<file path="src/rtl/nebula_pkg.sv">
`default_nettype none
// ============================================================================
// Module   : nebula_pkg
// Purpose  : Flit types, head-field layout and error-bit indices for the
//            nebula NoC packet bridge.
// Revision : 1.0
// ============================================================================
package nebula_pkg;

   typedef enum logic [1:0] {
      FLIT_HEAD   = 2'b00,
      FLIT_BODY   = 2'b01,
      FLIT_TAIL   = 2'b10,
      FLIT_SINGLE = 2'b11
   } flit_type_e;

   localparam int ERR_DEST_MISMATCH = 0;
   localparam int ERR_PROTOCOL      = 1;
   localparam int ERR_BAD_LEN       = 2;

   localparam int HF_DEST_X = 0;

   function automatic int coord_width(input int size_x, input int size_y);
      int m;
      m = (size_x > size_y) ? size_x : size_y;
      return ($clog2(m) < 1) ? 1 : $clog2(m);
   endfunction

   // Head payload layout, LSB first: dest_x, dest_y, src_x, src_y, len, ts
   function automatic int hf_dest_y(input int cw);
      return cw;
   endfunction

   function automatic int hf_src_x(input int cw);
      return 2 * cw;
   endfunction

   function automatic int hf_src_y(input int cw);
      return 3 * cw;
   endfunction

   function automatic int hf_len(input int cw);
      return 4 * cw;
   endfunction

   function automatic int hf_ts(input int cw, input int lw);
      return 4 * cw + lw;
   endfunction

endpackage
`default_nettype wire

</file>
<file path="src/rtl/nebula_sync_fifo.sv">
`default_nettype none
// ============================================================================
// Module   : nebula_sync_fifo
// Purpose  : Single-clock FIFO with first-word-fall-through read port.
// Revision : 1.0
// ============================================================================
module nebula_sync_fifo #(
   parameter int WIDTH = 8,
   parameter int DEPTH = 8
) (
   input  logic                     clk,
   input  logic                     rst,
   input  logic                     push,
   input  logic [WIDTH-1:0]         wdata,
   input  logic                     pop,
   output logic [WIDTH-1:0]         rdata,
   output logic                     full,
   output logic                     empty,
   output logic [$clog2(DEPTH):0]   count
);

   localparam int AW = $clog2(DEPTH);

   logic [WIDTH-1:0] r_mem [DEPTH];
   logic [AW-1:0]    r_wr_ptr;
   logic [AW-1:0]    r_rd_ptr;
   logic [AW:0]      r_count;
   logic             w_do_pop;
   logic             w_do_push;

   assign w_do_pop  = pop && !empty;
   // A push into a full FIFO is only legal when the same-cycle pop frees a slot
   assign w_do_push = push && (!full || w_do_pop);

   always_ff @(posedge clk or posedge rst) begin
      if (rst) begin
         r_wr_ptr <= '0;
         r_rd_ptr <= '0;
         r_count  <= '0;
      end else begin
         if (w_do_push) r_wr_ptr <= r_wr_ptr + 1'b1;
         if (w_do_pop)  r_rd_ptr <= r_rd_ptr + 1'b1;
         case ({w_do_push, w_do_pop})
            2'b10:   r_count <= r_count + 1'b1;
            2'b01:   r_count <= r_count - 1'b1;
            default: r_count <= r_count;
         endcase
      end
   end

   always_ff @(posedge clk) begin
      if (w_do_push) r_mem[r_wr_ptr] <= wdata;
   end

   assign rdata = r_mem[r_rd_ptr];
   assign full  = (r_count == (AW+1)'(DEPTH));
   assign empty = (r_count == '0);
   assign count = r_count;

endmodule
`default_nettype wire

</file>
<file path="src/rtl/nebula_noc_packet_bridge.sv">
`default_nettype none
// ============================================================================
// Module   : nebula_noc_packet_bridge
// Purpose  : NoC endpoint: packetises local sends, buffers/parses router flits.
//            Define NEBULA_BRIDGE_LATENCY_EN for timestamping and latency averaging.
// Revision : 1.0
// ============================================================================
module nebula_noc_packet_bridge
   import nebula_pkg::*;
#(
   parameter int NODE_X            = 0,
   parameter int NODE_Y            = 0,
   parameter int MESH_SIZE_X       = 4,
   parameter int MESH_SIZE_Y       = 4,
   parameter int DATA_WIDTH        = 64,
   parameter int MAX_PAYLOAD_FLITS = 4,
   parameter int RX_FIFO_DEPTH     = 8,
   parameter int TS_WIDTH          = 16
) (
   input  logic clk,
   input  logic rst,
   input  logic tx_req_valid,
   output logic tx_req_ready,
   input  logic [coord_width(MESH_SIZE_X, MESH_SIZE_Y)-1:0] tx_req_dest_x,
   input  logic [coord_width(MESH_SIZE_X, MESH_SIZE_Y)-1:0] tx_req_dest_y,
   input  logic [$clog2(MAX_PAYLOAD_FLITS+1)-1:0]           tx_req_len,
   input  logic [MAX_PAYLOAD_FLITS*DATA_WIDTH-1:0]          tx_req_data,
   output logic noc_flit_out_valid,
   input  logic noc_flit_out_ready,
   output logic [DATA_WIDTH+1:0] noc_flit_out,
   input  logic noc_flit_in_valid,
   output logic noc_flit_in_ready,
   input  logic [DATA_WIDTH+1:0] noc_flit_in,
   output logic rx_valid,
   input  logic rx_ready,
   output logic [DATA_WIDTH-1:0] rx_data,
   output logic [coord_width(MESH_SIZE_X, MESH_SIZE_Y)-1:0] rx_src_x,
   output logic [coord_width(MESH_SIZE_X, MESH_SIZE_Y)-1:0] rx_src_y,
   output logic rx_last,
   input  logic err_clr,
   output logic [31:0] packet_tx_count,
   output logic [31:0] packet_rx_count,
   output logic [15:0] avg_latency,
   output logic [7:0]  buffer_utilization,
   output logic [31:0] error_reg
);

   localparam int CW        = coord_width(MESH_SIZE_X, MESH_SIZE_Y);
   localparam int LW        = $clog2(MAX_PAYLOAD_FLITS + 1);
   localparam int FW        = DATA_WIDTH + 2;
   localparam int HF_DEST_Y = hf_dest_y(CW);
   localparam int HF_SRC_X  = hf_src_x(CW);
   localparam int HF_SRC_Y  = hf_src_y(CW);
   localparam int HF_LEN    = hf_len(CW);
   localparam int HF_TS     = hf_ts(CW, LW);

   localparam logic [1:0] TX_IDLE    = 2'd0;
   localparam logic [1:0] TX_HEAD    = 2'd1;
   localparam logic [1:0] TX_PAYLOAD = 2'd2;

   localparam logic [1:0] RX_WAIT_HEAD = 2'd0;
   localparam logic [1:0] RX_DELIVER   = 2'd1;
   localparam logic [1:0] RX_DROP      = 2'd2;

   logic [1:0]                            r_tx_state, w_tx_next;
   logic [CW-1:0]                         r_tx_dx, r_tx_dy;
   logic [LW-1:0]                         r_tx_len, r_tx_idx;
   logic [MAX_PAYLOAD_FLITS*DATA_WIDTH-1:0] r_tx_data;
   logic [TS_WIDTH-1:0]                   r_tx_ts, w_head_ts;
   logic [DATA_WIDTH-1:0]                 w_head_pay;
   logic                                  w_bad_len, w_out_hs, w_tx_last, w_tx_done;
   logic [31:0]                           r_tx_count, r_rx_count, r_err, w_err_set;

   logic [1:0]          r_rx_state, w_rx_next;
   logic [FW-1:0]       w_fifo_q;
   logic                w_full, w_empty, w_pop;
   logic [$clog2(RX_FIFO_DEPTH):0] w_count;
   flit_type_e          w_ftype;
   logic [DATA_WIDTH-1:0] w_fpay;
   logic                w_is_head, w_dest_ok, w_head_take, w_rx_done;
   logic                w_rx_dest_err, w_rx_proto_err;
   logic [CW-1:0]       r_rx_sx, r_rx_sy;
   logic [LW-1:0]       r_rx_len;
   logic [TS_WIDTH-1:0] r_rx_ts, w_done_ts;

   // ---------------------------------------------------------------- egress
   assign w_bad_len = (tx_req_len > LW'(MAX_PAYLOAD_FLITS));
   assign w_out_hs  = noc_flit_out_valid && noc_flit_out_ready;
   assign w_tx_last = (r_tx_idx == r_tx_len - 1'b1);
   assign w_tx_done = w_out_hs && (((r_tx_state == TX_HEAD) && (r_tx_len == '0)) ||
                                   ((r_tx_state == TX_PAYLOAD) && w_tx_last));

   always_ff @(posedge clk or posedge rst) begin
      if (rst) r_tx_state <= TX_IDLE;
      else     r_tx_state <= w_tx_next;
   end

   always_comb begin
      w_tx_next = r_tx_state;
      case (r_tx_state)
         TX_IDLE:    if (tx_req_valid && !w_bad_len) w_tx_next = TX_HEAD;
         TX_HEAD:    if (w_out_hs) w_tx_next = (r_tx_len == '0) ? TX_IDLE : TX_PAYLOAD;
         TX_PAYLOAD: if (w_out_hs && w_tx_last) w_tx_next = TX_IDLE;
         default:    w_tx_next = TX_IDLE;
      endcase
   end

   always_comb begin
      tx_req_ready       = 1'b0;
      noc_flit_out_valid = 1'b0;
      noc_flit_out       = '0;
      w_head_pay         = '0;
      w_head_pay[HF_DEST_X +: CW]      = r_tx_dx;
      w_head_pay[HF_DEST_Y +: CW]      = r_tx_dy;
      w_head_pay[HF_SRC_X  +: CW]      = CW'(NODE_X);
      w_head_pay[HF_SRC_Y  +: CW]      = CW'(NODE_Y);
      w_head_pay[HF_LEN    +: LW]      = r_tx_len;
      w_head_pay[HF_TS     +: TS_WIDTH] = r_tx_ts;
      case (r_tx_state)
         TX_IDLE: tx_req_ready = 1'b1;
         TX_HEAD: begin
            noc_flit_out_valid = 1'b1;
            noc_flit_out = {w_head_pay, (r_tx_len == '0) ? FLIT_SINGLE : FLIT_HEAD};
         end
         TX_PAYLOAD: begin
            noc_flit_out_valid = 1'b1;
            noc_flit_out = {r_tx_data[int'(r_tx_idx)*DATA_WIDTH +: DATA_WIDTH],
                            w_tx_last ? FLIT_TAIL : FLIT_BODY};
         end
         default: ;
      endcase
   end

   always_ff @(posedge clk or posedge rst) begin
      if (rst) begin
         r_tx_dx    <= '0;
         r_tx_dy    <= '0;
         r_tx_len   <= '0;
         r_tx_data  <= '0;
         r_tx_ts    <= '0;
         r_tx_idx   <= '0;
         r_tx_count <= '0;
      end else begin
         if (tx_req_valid && tx_req_ready && !w_bad_len) begin
            r_tx_dx   <= tx_req_dest_x;
            r_tx_dy   <= tx_req_dest_y;
            r_tx_len  <= tx_req_len;
            r_tx_data <= tx_req_data;
            r_tx_ts   <= w_head_ts;
         end
         if ((r_tx_state == TX_HEAD) && w_out_hs)         r_tx_idx <= '0;
         else if ((r_tx_state == TX_PAYLOAD) && w_out_hs) r_tx_idx <= r_tx_idx + 1'b1;
         if (w_tx_done) r_tx_count <= r_tx_count + 1'b1;
      end
   end

   // --------------------------------------------------------------- ingress
   nebula_sync_fifo #(.WIDTH(FW), .DEPTH(RX_FIFO_DEPTH)) u_rx_fifo (
      .clk   (clk),
      .rst   (rst),
      .push  (noc_flit_in_valid && noc_flit_in_ready),
      .wdata (noc_flit_in),
      .pop   (w_pop),
      .rdata (w_fifo_q),
      .full  (w_full),
      .empty (w_empty),
      .count (w_count)
   );

   assign noc_flit_in_ready = !w_full;
   assign w_ftype   = flit_type_e'(w_fifo_q[1:0]);
   assign w_fpay    = w_fifo_q[FW-1:2];
   assign w_is_head = (w_ftype == FLIT_HEAD) || (w_ftype == FLIT_SINGLE);
   assign w_dest_ok = (w_fpay[HF_DEST_X +: CW] == CW'(NODE_X)) &&
                      (w_fpay[HF_DEST_Y +: CW] == CW'(NODE_Y));

   always_ff @(posedge clk or posedge rst) begin
      if (rst) r_rx_state <= RX_WAIT_HEAD;
      else     r_rx_state <= w_rx_next;
   end

   always_comb begin
      w_rx_next = r_rx_state;
      case (r_rx_state)
         RX_WAIT_HEAD:
            if (!w_empty && (w_ftype == FLIT_HEAD)) w_rx_next = w_dest_ok ? RX_DELIVER : RX_DROP;
         RX_DELIVER:
            if (!w_empty && (w_ftype == FLIT_TAIL) && rx_ready) w_rx_next = RX_WAIT_HEAD;
         RX_DROP:
            if (!w_empty && (w_ftype == FLIT_TAIL)) w_rx_next = RX_WAIT_HEAD;
         default: w_rx_next = RX_WAIT_HEAD;
      endcase
   end

   always_comb begin
      rx_valid       = 1'b0;
      rx_last        = 1'b0;
      rx_data        = '0;
      w_pop          = 1'b0;
      w_rx_dest_err  = 1'b0;
      w_rx_proto_err = 1'b0;
      w_rx_done      = 1'b0;
      w_head_take    = 1'b0;
      case (r_rx_state)
         RX_WAIT_HEAD: if (!w_empty) begin
            w_pop = 1'b1;
            if (!w_is_head)      w_rx_proto_err = 1'b1;
            else if (!w_dest_ok) w_rx_dest_err  = 1'b1;
            else begin
               w_head_take = 1'b1;
               w_rx_done   = (w_ftype == FLIT_SINGLE);
            end
         end
         RX_DELIVER: if (!w_empty) begin
            if (w_is_head) begin
               w_pop          = 1'b1;
               w_rx_proto_err = 1'b1;
            end else begin
               rx_valid  = 1'b1;
               rx_data   = w_fpay;
               rx_last   = (w_ftype == FLIT_TAIL);
               w_pop     = rx_ready;
               w_rx_done = rx_ready && (w_ftype == FLIT_TAIL);
            end
         end
         RX_DROP: if (!w_empty) w_pop = 1'b1;
         default: ;
      endcase
   end

   // SINGLE completes in the cycle its head is seen, so its ts comes off the FIFO
   assign w_done_ts = (r_rx_state == RX_WAIT_HEAD) ? w_fpay[HF_TS +: TS_WIDTH] : r_rx_ts;

   always_ff @(posedge clk or posedge rst) begin
      if (rst) begin
         r_rx_sx    <= '0;
         r_rx_sy    <= '0;
         r_rx_len   <= '0;
         r_rx_ts    <= '0;
         r_rx_count <= '0;
      end else begin
         if (w_head_take) begin
            r_rx_sx  <= w_fpay[HF_SRC_X +: CW];
            r_rx_sy  <= w_fpay[HF_SRC_Y +: CW];
            r_rx_len <= w_fpay[HF_LEN +: LW];
            r_rx_ts  <= w_fpay[HF_TS +: TS_WIDTH];
         end
         if (w_rx_done) r_rx_count <= r_rx_count + 1'b1;
      end
   end

   // ---------------------------------------------------- errors and status
   always_comb begin
      w_err_set                    = '0;
      w_err_set[ERR_DEST_MISMATCH] = w_rx_dest_err;
      w_err_set[ERR_PROTOCOL]      = w_rx_proto_err;
      w_err_set[ERR_BAD_LEN]       = tx_req_valid && tx_req_ready && w_bad_len;
   end

   always_ff @(posedge clk or posedge rst) begin
      if (rst) r_err <= '0;
      else     r_err <= (err_clr ? 32'd0 : r_err) | w_err_set;
   end

`ifdef NEBULA_BRIDGE_LATENCY_EN
   logic [TS_WIDTH-1:0]        r_ts_cnt, r_avg, w_lat;
   logic                       r_lat_seen;
   logic signed [TS_WIDTH:0]   w_diff, w_step;

   assign w_head_ts = r_ts_cnt + 1'b1;
   assign w_lat     = r_ts_cnt - w_done_ts;
   assign w_diff    = $signed({1'b0, w_lat}) - $signed({1'b0, r_avg});
   assign w_step    = w_diff >>> 3;

   always_ff @(posedge clk or posedge rst) begin
      if (rst) begin
         r_ts_cnt   <= '0;
         r_avg      <= '0;
         r_lat_seen <= 1'b0;
      end else begin
         r_ts_cnt <= r_ts_cnt + 1'b1;
         if (w_rx_done) begin
            r_lat_seen <= 1'b1;
            r_avg      <= r_lat_seen ? (r_avg + w_step[TS_WIDTH-1:0]) : w_lat;
         end
      end
   end

   assign avg_latency = 16'(r_avg);
`else
   logic w_unused_ts;

   assign w_head_ts   = '0;
   assign avg_latency = '0;
   assign w_unused_ts = ^w_done_ts;
`endif

   logic w_unused;
   assign w_unused = ^r_rx_len;

   assign rx_src_x           = r_rx_sx;
   assign rx_src_y           = r_rx_sy;
   assign packet_tx_count    = r_tx_count;
   assign packet_rx_count    = r_rx_count;
   assign buffer_utilization = 8'(w_count);
   assign error_reg          = r_err;

endmodule
`default_nettype wire
</file>
<file path="config.mk">
export PLATFORM = ihp-sg13g2
export DESIGN_NAME = nebula_noc_packet_bridge
export DESIGN_NICKNAME = d
export VERILOG_FILES = /design/src/rtl/nebula_pkg.sv /design/src/rtl/nebula_sync_fifo.sv /design/src/rtl/nebula_noc_packet_bridge.sv
export SDC_FILE = /design/constraint.sdc
export NUM_CORES = 1
export LEC_CHECK = 0
export BUFFER_PORTS_ARGS = -buffer_cell sg13g2_buf_2
export CAP_MARGIN = 25
export CORE_UTILIZATION = 40
export CTS_BUF_LIST = sg13g2_buf_4 sg13g2_buf_8 sg13g2_buf_16
export CTS_CLUSTER_SIZE = 7
export DETAILED_ROUTE_END_ITERATION = 10
export GPL_TIMING_DRIVEN = 0
export PLACE_DENSITY_LB_ADDON = 0.05
export SLEW_MARGIN = 0
export SYNTH_ARGS = -nofsm -noshare
export SYNTH_HDL_FRONTEND = slang
export SYNTH_SLANG_ARGS = --single-unit
</file>
<file path="constraint.sdc">
create_clock -name clk -period 13.8 [get_ports clk]
set_input_delay 0.69 -clock clk [delete_from_list [all_inputs] [get_ports clk]]
set_output_delay 0.69 -clock clk [all_outputs]
set_load 0.01 [all_outputs]
</file>
## Yosys cells after proc, flatten, opt, wreduce, memory -nomap -nowiden

Memories as Yosys holds them, arrays and structs flattened.
Cells that the tools add are included.

- Word-level logic and storage cells: 132
- Register bits: 380
- Memories kept: 1
- Input bits: 336
- Bits in writable memories: 528
- Output and inout port bits: 259

Memories:

| memory | depth | width | rd ports | clocked after Yosys merged registers in | wr ports | RTL line | text |
|---|---|---|---|---|---|---|---|
| u_rx_fifo.r_mem | 8 | 66 | 1 | 0 | 1 | nebula_sync_fifo.sv:24 | `logic [WIDTH-1:0] r_mem [DEPTH];` |

- Magnitude comparators: 1
- Add/sub/neg operators: 8
- Reductions and logical operators: 38
- Eq/ne operators: 16
- Shift-type cells: 1
- Bitwise gates (word level): 1
- Mux-type cells: 51

Operators by type and width:

| kind | count |
|---|---|
| indexed part select 256 x 10 -> 64 bit | 1 |
| 2-to-1 mux 64 bit | 3 |
| case mux 66 bit (2 select lines) | 1 |
| adder 32 x 1 -> 32 bit, second input constant | 2 |
| 2-to-1 mux 32 bit | 1 |
| bitwise OR 32 x 3 -> 32 bit | 1 |
| 2-to-1 mux 1 bit | 28 |
| 2-to-1 mux 2 bit | 10 |
| logical AND 1 bit | 19 |
| case mux 2 bit (3 select lines) | 2 |
| == test 2 bit, second input constant | 5 |
| logical NOT 2 bit | 5 |
| inequality test 2 bit, second input constant | 5 |
| adder 3 x 1 -> 3 bit, second input constant | 3 |
| case mux 4 bit (2 select lines) | 1 |
| == test 2 x 1 -> 1 bit, second input constant | 3 |
| 2-to-1 mux 3 bit | 2 |
| case mux 1 bit (2 select lines) | 3 |
| AND reduction 3 bit | 2 |
| adder 4 x 1 -> 4 bit, second input constant | 1 |
| == test 4 bit, second input constant | 1 |
| logical NOT 4 bit | 1 |
| nonzero test 2 bit | 2 |
| OR reduction 2 bit | 2 |
| other kinds (8) | 12 |

## Logic depth before layout (Yosys ltp)

Gate-level depths: netlist of run 1.
An unclocked memory read counts as a cell.

- Depth in word-level cells: 11
- Depth in mapped cells: 12
- Gate-level depth less buffers: 6

## Hierarchy

From an unflattened synthesis of run 1, not the netlist that was laid out.

- Cells, all modules: 2699
- Area total of the unflattened synthesis: 74885.2 um2

Modules (own cells, without submodules):

| module | times used | area each (um2) | cells each | seq. area each (um2) |
|---|---|---|---|---|
| nebula_sync_fifo | 1 | 45906.1 | 1505 | 26356.0 |
| nebula_noc_packet_bridge | 1 | 28979.2 | 1194 | 16705.2 |

## Worst setup path before layout of run 1

Ideal clock, no wire load.

- Path type: reg2out
- Start: reg u_rx_fifo.r_rd_ptr[0]
- End: out rx_data[22]
- Arrival time: 1.328 ns
- Path buffers: 5
- Slack: 11.782 ns
- Data required time: 13.110 ns
- Cell stages (with the launch flop): 11
- Cells stage by stage: dfrbpq_1 > buf_4 > mux4_1 > mux2_1 > buf_2 > xor2_1 > nand3_1 > buf_1 > buf_2 > buf_2 > nor2_1

- Longest elaborated chain between the ends: 6
- Elaborated cells on any way between the ends: 7
- Classes of those cells: eq/ne (1); mux (3); reduce/logical (2); memory (1)

RTL lines:

| what | RTL line | text |
|---|---|---|
| from (decl) | nebula_sync_fifo.sv:26 | `logic [AW-1:0] r_rd_ptr;` |
| from (signal assigned) | nebula_sync_fifo.sv:42 | `if (w_do_pop) r_rd_ptr <= r_rd_ptr + 1'b1;` |
| memory (8 x 66 bit) * | -- |  |
| == test 2 bit or logical NOT 2 bit (tied branches) | nebula_noc_packet_bridge.sv:173 | `assign w_is_head = (w_ftype == FLIT_HEAD) \|\| (w_ftype == FLIT_SINGLE);` |
| logical OR 1 bit | nebula_noc_packet_bridge.sv:173 |  |
| 2-to-1 mux 64 bit * | nebula_noc_packet_bridge.sv:215 | `if (w_is_head) begin` |
| 2-to-1 mux 64 bit * | nebula_noc_packet_bridge.sv:214 | `RX_DELIVER: if (!w_empty) begin` |
| 2-to-1 mux 64 bit * | nebula_noc_packet_bridge.sv:204 | `case (r_rx_state)` |
| to (decl) | nebula_noc_packet_bridge.sv:36 | `output logic [DATA_WIDTH-1:0] rx_data,` |

Every way passes the cells marked *; elsewhere a longest branch is shown, timed or not.

## Worst setup path in the final report of run 1

- Start: reg u_rx_fifo.r_rd_ptr[2]
- End: out rx_data[2]

Same word-level chain as after synthesis.

==> metrics.yaml, run 1 <==
outcome: "finished with violations"
violations: "fanout limit"
ys_types: 33
setup_slack_ns: 9.868
cp_max_fo: 8
antenna_found_initial: 4
grt_setup_unrepaired: "false"
clk_pin_slew_worst_paths_ns: 0.02
place_ws_ns: 10.18
ctsResizeCount: 0
taps: 0
yosysTopAreaCell: "dfrbpq_1"
synth-simple-area-share_pct: 4.550
cts.sinks: 879
hpwl_mm: 136.1
gp_congestion: 0.4890
synthMuxAreaShare_pct: 29.97
cp_top_family: "buffers and inverters"
synth-seq-cells: 879
cp_slowest_cell: "buf_1"
netlist_area_um2: 73850
peakVddDrop_uv: 1712
power.density_nw_per_um2: 120.1
numCtsBuffers: 175
track_usage_pct: 10.22
grt_start_max_net_pins: 17
synth_compound_area_share_pct: 1.243
path_cells: "buf_4, buf_8, buf_1, mux4_1, mux2_1, buf_2, xor2_1, nand3_1, buf_1, buf_2, buf_1, buf_2, buf_1, nor2b_1, buf_2"
cp.required_ns: 13.11
hold_depth: 1
fmax_ghz: 0.2544
grt_pass1_vias: 28410
min_from: "packet_tx_count[31]"
layout_commonest_cell: "dfrbpq_1"
antenna_left: 0
largest_reg_flops: 528
rows: 113
clockBufferDepth: 4
leakage_nw: 6430
clk_latency_ns: 0.41
seq_area_um2: 43060
worstSetupPathType: "flip-flop to output pin"
top_register: "u_rx_fifo.r_mem"
setup_tns_ns: 0
clock-skew-final_ns: 0.01180
synthFlopType: "dfrbpq_1"
endpoint_kind: "output pin"
grt_pass1_wl_mm: 245.0
drv_fanout: 1
wl_per_cell_um: 40.99
yosys_warnings: 1
core_area_um2: 183300
syn_area_per_cell_um2: 26.46
utilization_pct: 50.24
cts_tree: "built"
num-nets-final: 4588
multi_input_area_um2: 27520
vias: 25260
min_to: "packet_tx_count[31]"
crit_buf_inv: 10
routed_wl_mm: 174.4
drtIter0Drc: 956
layout-drive-gt1-share_pct: 18.03
top_regs: "u_rx_fifo.r_mem (528), r_tx_data (256)"
cp-start-kind: "flip-flop"
io_buffers: 478
dr.pass1.iters: 4
r2r_end: "packet_rx_count[8]"
worst_path_largest_cell_delay_ns: 0.39
netlist_top_cells_area: "dfrbpq_1 58%, mux2_1 20%, mux4_1 10%"
viasPerCell: 5.937
max_slew.worst_pin.slew_ns: 0.5628
synth_comb_area_leader: "multiplexers"
relSlewSlack_pct: 77.55
initial_core_util_pct: 40.29
drc: 0
cts_root_buffer: "buf_16"
reg2reg_depth: 12
cp.arrival_ns: 3.24
hold_class: "flip-flop to flip-flop"
fillers: 9764
period_share_pct: 28.49
fp.dieH_um: 464.7
dieArea_um2: 215900
regToRegSetupSlack_ns: 11.14
area_growth_pct: 24.71
pin_count: 595
dieWidth_um: 464.7
slew_viol_final: 0
r2r_start: "u_rx_fifo.r_rd_ptr[2]"
layout_common_cells: "879 x dfrbpq_1, 808 x mux2_1, 538 x buf_2, 528 x tiehi, 460 x buf_1"
min_period_ns: 3.932
cts_htree_levels: 5
synth_top_area_share_pct: 58.31
ys_seq_area_share_pct: 58.31
cts_setup_buffers: 0
maxCapViolations: 0
finalSetupViolations: 0
synth_xor_area_share_pct: 1.514
hold_viol_final: 0
synth_cells: 2791
overflow: 0
cts_hold_buf: 0
## cells by family after synthesis
group,after synthesis
xor gates and xnor gates,77
buffers and inverters,366
AOI/OAI and AO/OA,95
DFF,879
muxes,1004
other,2
and+or+nand+nor,368
## worst reg2reg max path, stage delays in order (launching register included)
cell	delay, ns
dfrbpq_1	0.17
buf_4	0.10
buf_2	0.14
buf_1	0.32
mux4_1	0.23
mux2_1	0.20
nor4_2	0.28
a22oi_1	0.37
buf_4	0.18
buf_8	0.08
buf_1	0.17
nor4_2	0.18
xor2_1	0.12
## Yosys cell counts, types with 24 or more instances
cell type / number
nor2_1: 73
dfrbpq_1: 879
buf_2: 60
nand2_1: 31
and2_1: 84
mux2_1: 808
buf_1: 229
nor2b_1: 70
xnor2_1: 53
inv_1: 32
a21oi_1: 61
xor2_1: 24
nand3_1: 24
mux4_1: 196
nand4_1: 27
buf_4: 24
## stage by stage
stage | total power [mW] | hold WS (ns) | cells | cell area, um2
global placement | 8.316 | 0.2682 | 3844 | 82360
finish | 11.06 | 0.2807 | 4254 | 92090
detailed placement | 8.378 | 0.2678 | 4075 | 84030
CTS | 11.13 | 0.2778 | 4253 | 92080
floorplan | 7.547 | 0.2727 | 3366 | 78020
global route | 11.51 | 0.2953 | 4253 | 92080
## final cells by class
type / instances / area share [%]
inverters: 32 / 0.1891
flip-flops and latches: 879 / 46.76
plain buffers: 334 / 3.336
diodes: 1 / 0.005911
tie cells: 577 / 4.547
multi-input cells: 1544 / 29.89
clock buffers: 178 / 8.744
repair buffers: 709 / 6.529
## layer usage
layer	vias to the layer above	GRT usage, %	share of wire (%)	wire length (um)
Metal1	13240	-	-	-
Metal2	11860	23.15	50	87850
Metal3	151	18.09	49	85440
Metal4	4	0.001915	0.60	1054
Metal5	-	0	0.010	18
## power breakdown
group          total [mW]  switching, mW  internal [mW]
Sequential           5.46          0.382           5.08
Clock                2.73          0.855           1.87
Combinational        2.87           1.14           1.73
## worst max-delay path by stage
stage / cells past startpoint / end / start
floorplan: 1 / error_reg[0] / rst
global placement: 2 / r_tx_data[116] / rst
detailed placement: 15 / rx_data[2] / u_rx_fifo.r_rd_ptr[2]
CTS: 15 / rx_data[2] / u_rx_fifo.r_rd_ptr[2]
global route: 15 / rx_data[2] / u_rx_fifo.r_rd_ptr[2]
finish: 15 / rx_data[2] / u_rx_fifo.r_rd_ptr[2]
(Power assumes the default switching activity.)
==> inputs of run 2 (changes only) <==
--- a/config.mk
+++ b/config.mk
@@ -5,6 +5,7 @@
 export SDC_FILE = /design/constraint.sdc
 export NUM_CORES = 1
 export LEC_CHECK = 0
+export ABC_AREA = 1
 export BUFFER_PORTS_ARGS = -buffer_cell sg13g2_buf_2
 export CAP_MARGIN = 25
 export CORE_UTILIZATION = 40
==> constraint.sdc (replaced) <==
create_clock -name clk -period 4.1 [get_ports clk]
set_input_delay 0.205 -clock clk [delete_from_list [all_inputs] [get_ports clk]]
set_output_delay 0.205 -clock clk [all_outputs]
set_load 0.01 [all_outputs]
==> run 2 against run 1 <==
The flow still finishes with violations (fanout limit). Sequential share of layout area decreased by 2.7 points. Power increased to 3.3 times the previous value. Synthesized cell count grew 49%. Setup slack worse by 9.5 ns. Sequential power rose to 3.3 times the previous value. Critical path depth shrank 1. Combinational power rose to 3.3 times the previous value. Die area down 1.4%. Highest routed layer unchanged.
==> metrics.yaml, run 2 <==
antenna_left: 0
core_area_um2: 180300
cts_htree_levels: 5
hold_viol_final: 0
grt_start_max_net_pins: 17
synth_top_area_share_pct: 59.20
pin_count: 595
grt_setup_unrepaired: "false"
metal2_length_mm: 115.3
yosysTopAreaCell: "dfrbpq_1"
gp_congestion: 0.5601
hold_class: "input port to flip-flop"
top_regs: "u_rx_fifo.r_mem (528), r_tx_data (256)"
drc: 0
largest_reg_flops: 528
period_share_pct: 91.17
cp_slowest_cell: "buf_1"
relSlewSlack_pct: 80.83
wl_metal4_mm: 9.326
syn_area_per_cell_um2: 17.46
power.density_nw_per_um2: 375.4
dr.pass1.iters: 5
routed_wl_mm: 232.8
layout_common_cells: "879 x dfrbpq_1, 680 x buf_1, 605 x o21ai_1, 562 x buf_2"
cp-start-kind: "flip-flop"
clock-skew-final_ns: 0.009053
cp.arrival_ns: 3.53
synth_cells: 4166
fillers: 9943
setup_slack_ns: 0.3620
initial_core_util_pct: 40.36
top_register: "u_rx_fifo.r_mem"
netlist_area_um2: 72740
viasPerCell: 5.987
clk_latency_ns: 0.42
num-nets-final: 6473
yosysMostFrequentCell: "dfrbpq_1"
utilization_pct: 54.27
cp.required_ns: 3.89
vias: 36750
drv_fanout: 1
cp_max_fo: 8
hpwl_mm: 181.0
holdWs_ns: 0.1080
crit_path_frequent_cell: "buf_1"
grt_pass1_vias: 37600
dieArea_um2: 212900
min_period_ns: 3.738
ys_seq_area_share_pct: 59.20
area_growth_pct: 34.48
path_cells: "buf_8, buf_1, inv_4, buf_4, buf_1, buf_1, buf_1, buf_1, buf_2, buf_1, buf_1, o21ai_1, a221oi_1, buf_2"
overflow: 0
cts_tree: "built"
rows: 112
finalSetupViolations: 0
worstSetupPathType: "flip-flop to output pin"
power.total_mw: 36.72
max_slew.worst_pin.slew_ns: 0.4808
cts_root_buffer: "buf_16"
fmax_ghz: 0.2675
dieWidth_um: 461.5
wl_per_cell_um: 37.92
netlist_top_cells_area: "dfrbpq_1 59%, o21ai_1 7.5%, a21oi_1 5.8%"
leakage_nw: 5827
outcome: "finished with violations"
place_ws_ns: 0.3044
clockBufferDepth: 4
maxCapViolations: 0
peakVddDrop_uv: 12070
violations: "fanout limit"
grt_pass1_wl_mm: 324.4
numCtsBuffers: 175
ys_types: 34
setup_tns_ns: 0
metal3_length_mm: 107.9
antenna_found_initial: 0
taps: 0
yosys_warnings: 1
worst_path_largest_cell_delay_ns: 0.34
synth-seq-cells: 879
n_antenna_cell: 0
cts.sinks: 879
clk_pin_slew_worst_paths_ns: 0.02
layout_commonest_cell: "dfrbpq_1"
synthFlopType: "dfrbpq_1"
track_usage_pct: 13.74
hold_depth: 3
io_buffers: 545
fp.dieH_um: 461.5
drtIter0Drc: 2205
endpoint_kind: "output pin"
reg2reg_depth: 15
yosys-top-cells-count: "879 x dfrbpq_1, 605 x o21ai_1, 528 x nand2_1"
layout-drive-gt1-share_pct: 12.56
slew_viol_final: 0
[run 2: changes by cell type in the layout (fill, tap and decap cells not counted), sizes merged, moves of 286 or more]
cell / delta
a21oi: +404
o21ai: +591
mux2: -601
inv: +286
nand2: +503
dlygate4sd3: +331
[run 2: final timing paths]
path,from,end,slack (ns)
max,u_rx_fifo.r_rd_ptr[0],rx_data[30],0.36
max in group asynchronous,rst,r_tx_data[94],2.79
min reg2reg,packet_tx_count[6],packet_tx_count[6],0.29
max reg2reg,u_rx_fifo.count[1],u_rx_fifo.r_mem[0][44],1.12
min in group asynchronous,rst,r_tx_data[63],0.52
min,noc_flit_in_valid,u_rx_fifo.r_wr_ptr[0],0.11
[run 2: final cells by class]
type	count	area (um2)	area share, %
sequential	879	43060	44.02
multi-input combinational	2605	25190	25.75
timing repair buffer	1219	12840	13.13
clock buffer	178	8052	8.231
tie	577	4188	4.281
buffer	362	2738	2.799
inverter	318	1756	1.795
[run 2: kinds of logic after synthesis]
group	count (synthesis)	synth area share [%]
compound gates	1218	15.93
buf+inv	680	6.171
simple gates	1114	12.20
flops	879	59.20
other cells	2	0.01995
xor+xnor	66	1.317
mux	207	5.163
[run 2: critical path, delay by kind of cell, from the launching register on]
kind	cells	cell delay (ns)
AOI/OAI and AO/OA	2	0.45
buffers and inverters	12	2.45
DFF	1	0.20
[run 2: metrics by stage]
step | std cells | cell area [um2]
6_report | 6138 | 97830
5_1_grt | 6138 | 97830
4_1_cts | 6138 | 97810
3_5_place_dp | 5629 | 84350
3_3_place_gp | 5286 | 81860
2_1_floorplan | 4741 | 76920
[run 2: power breakdown]
| part | internal (mW) | switching [mW] |
|---|---|---|
| registers | 16.8 | 1.07 |
| clock network | 6.30 | 2.98 |
| logic | 3.42 | 6.18 |
[run 2: timing repair]
item / CTS / global route
hold buffers: 331 / 0
endpoints found under the hold margin: 407 / 0
resized for setup: 2 / 4
setup endpoints to repair: 8 / 6
setup buffers: 0 / 0
[run 2: per-layer routing]
metal | up-vias | track usage [%] | part of all wire, %
Metal2 | 17670 | 32.15 | 50
Metal3 | 914 | 23.03 | 46
Metal5 | - | 0 | 0.11
Metal1 | 18150 | - | -
Metal4 | 26 | 0.6099 | 4.0
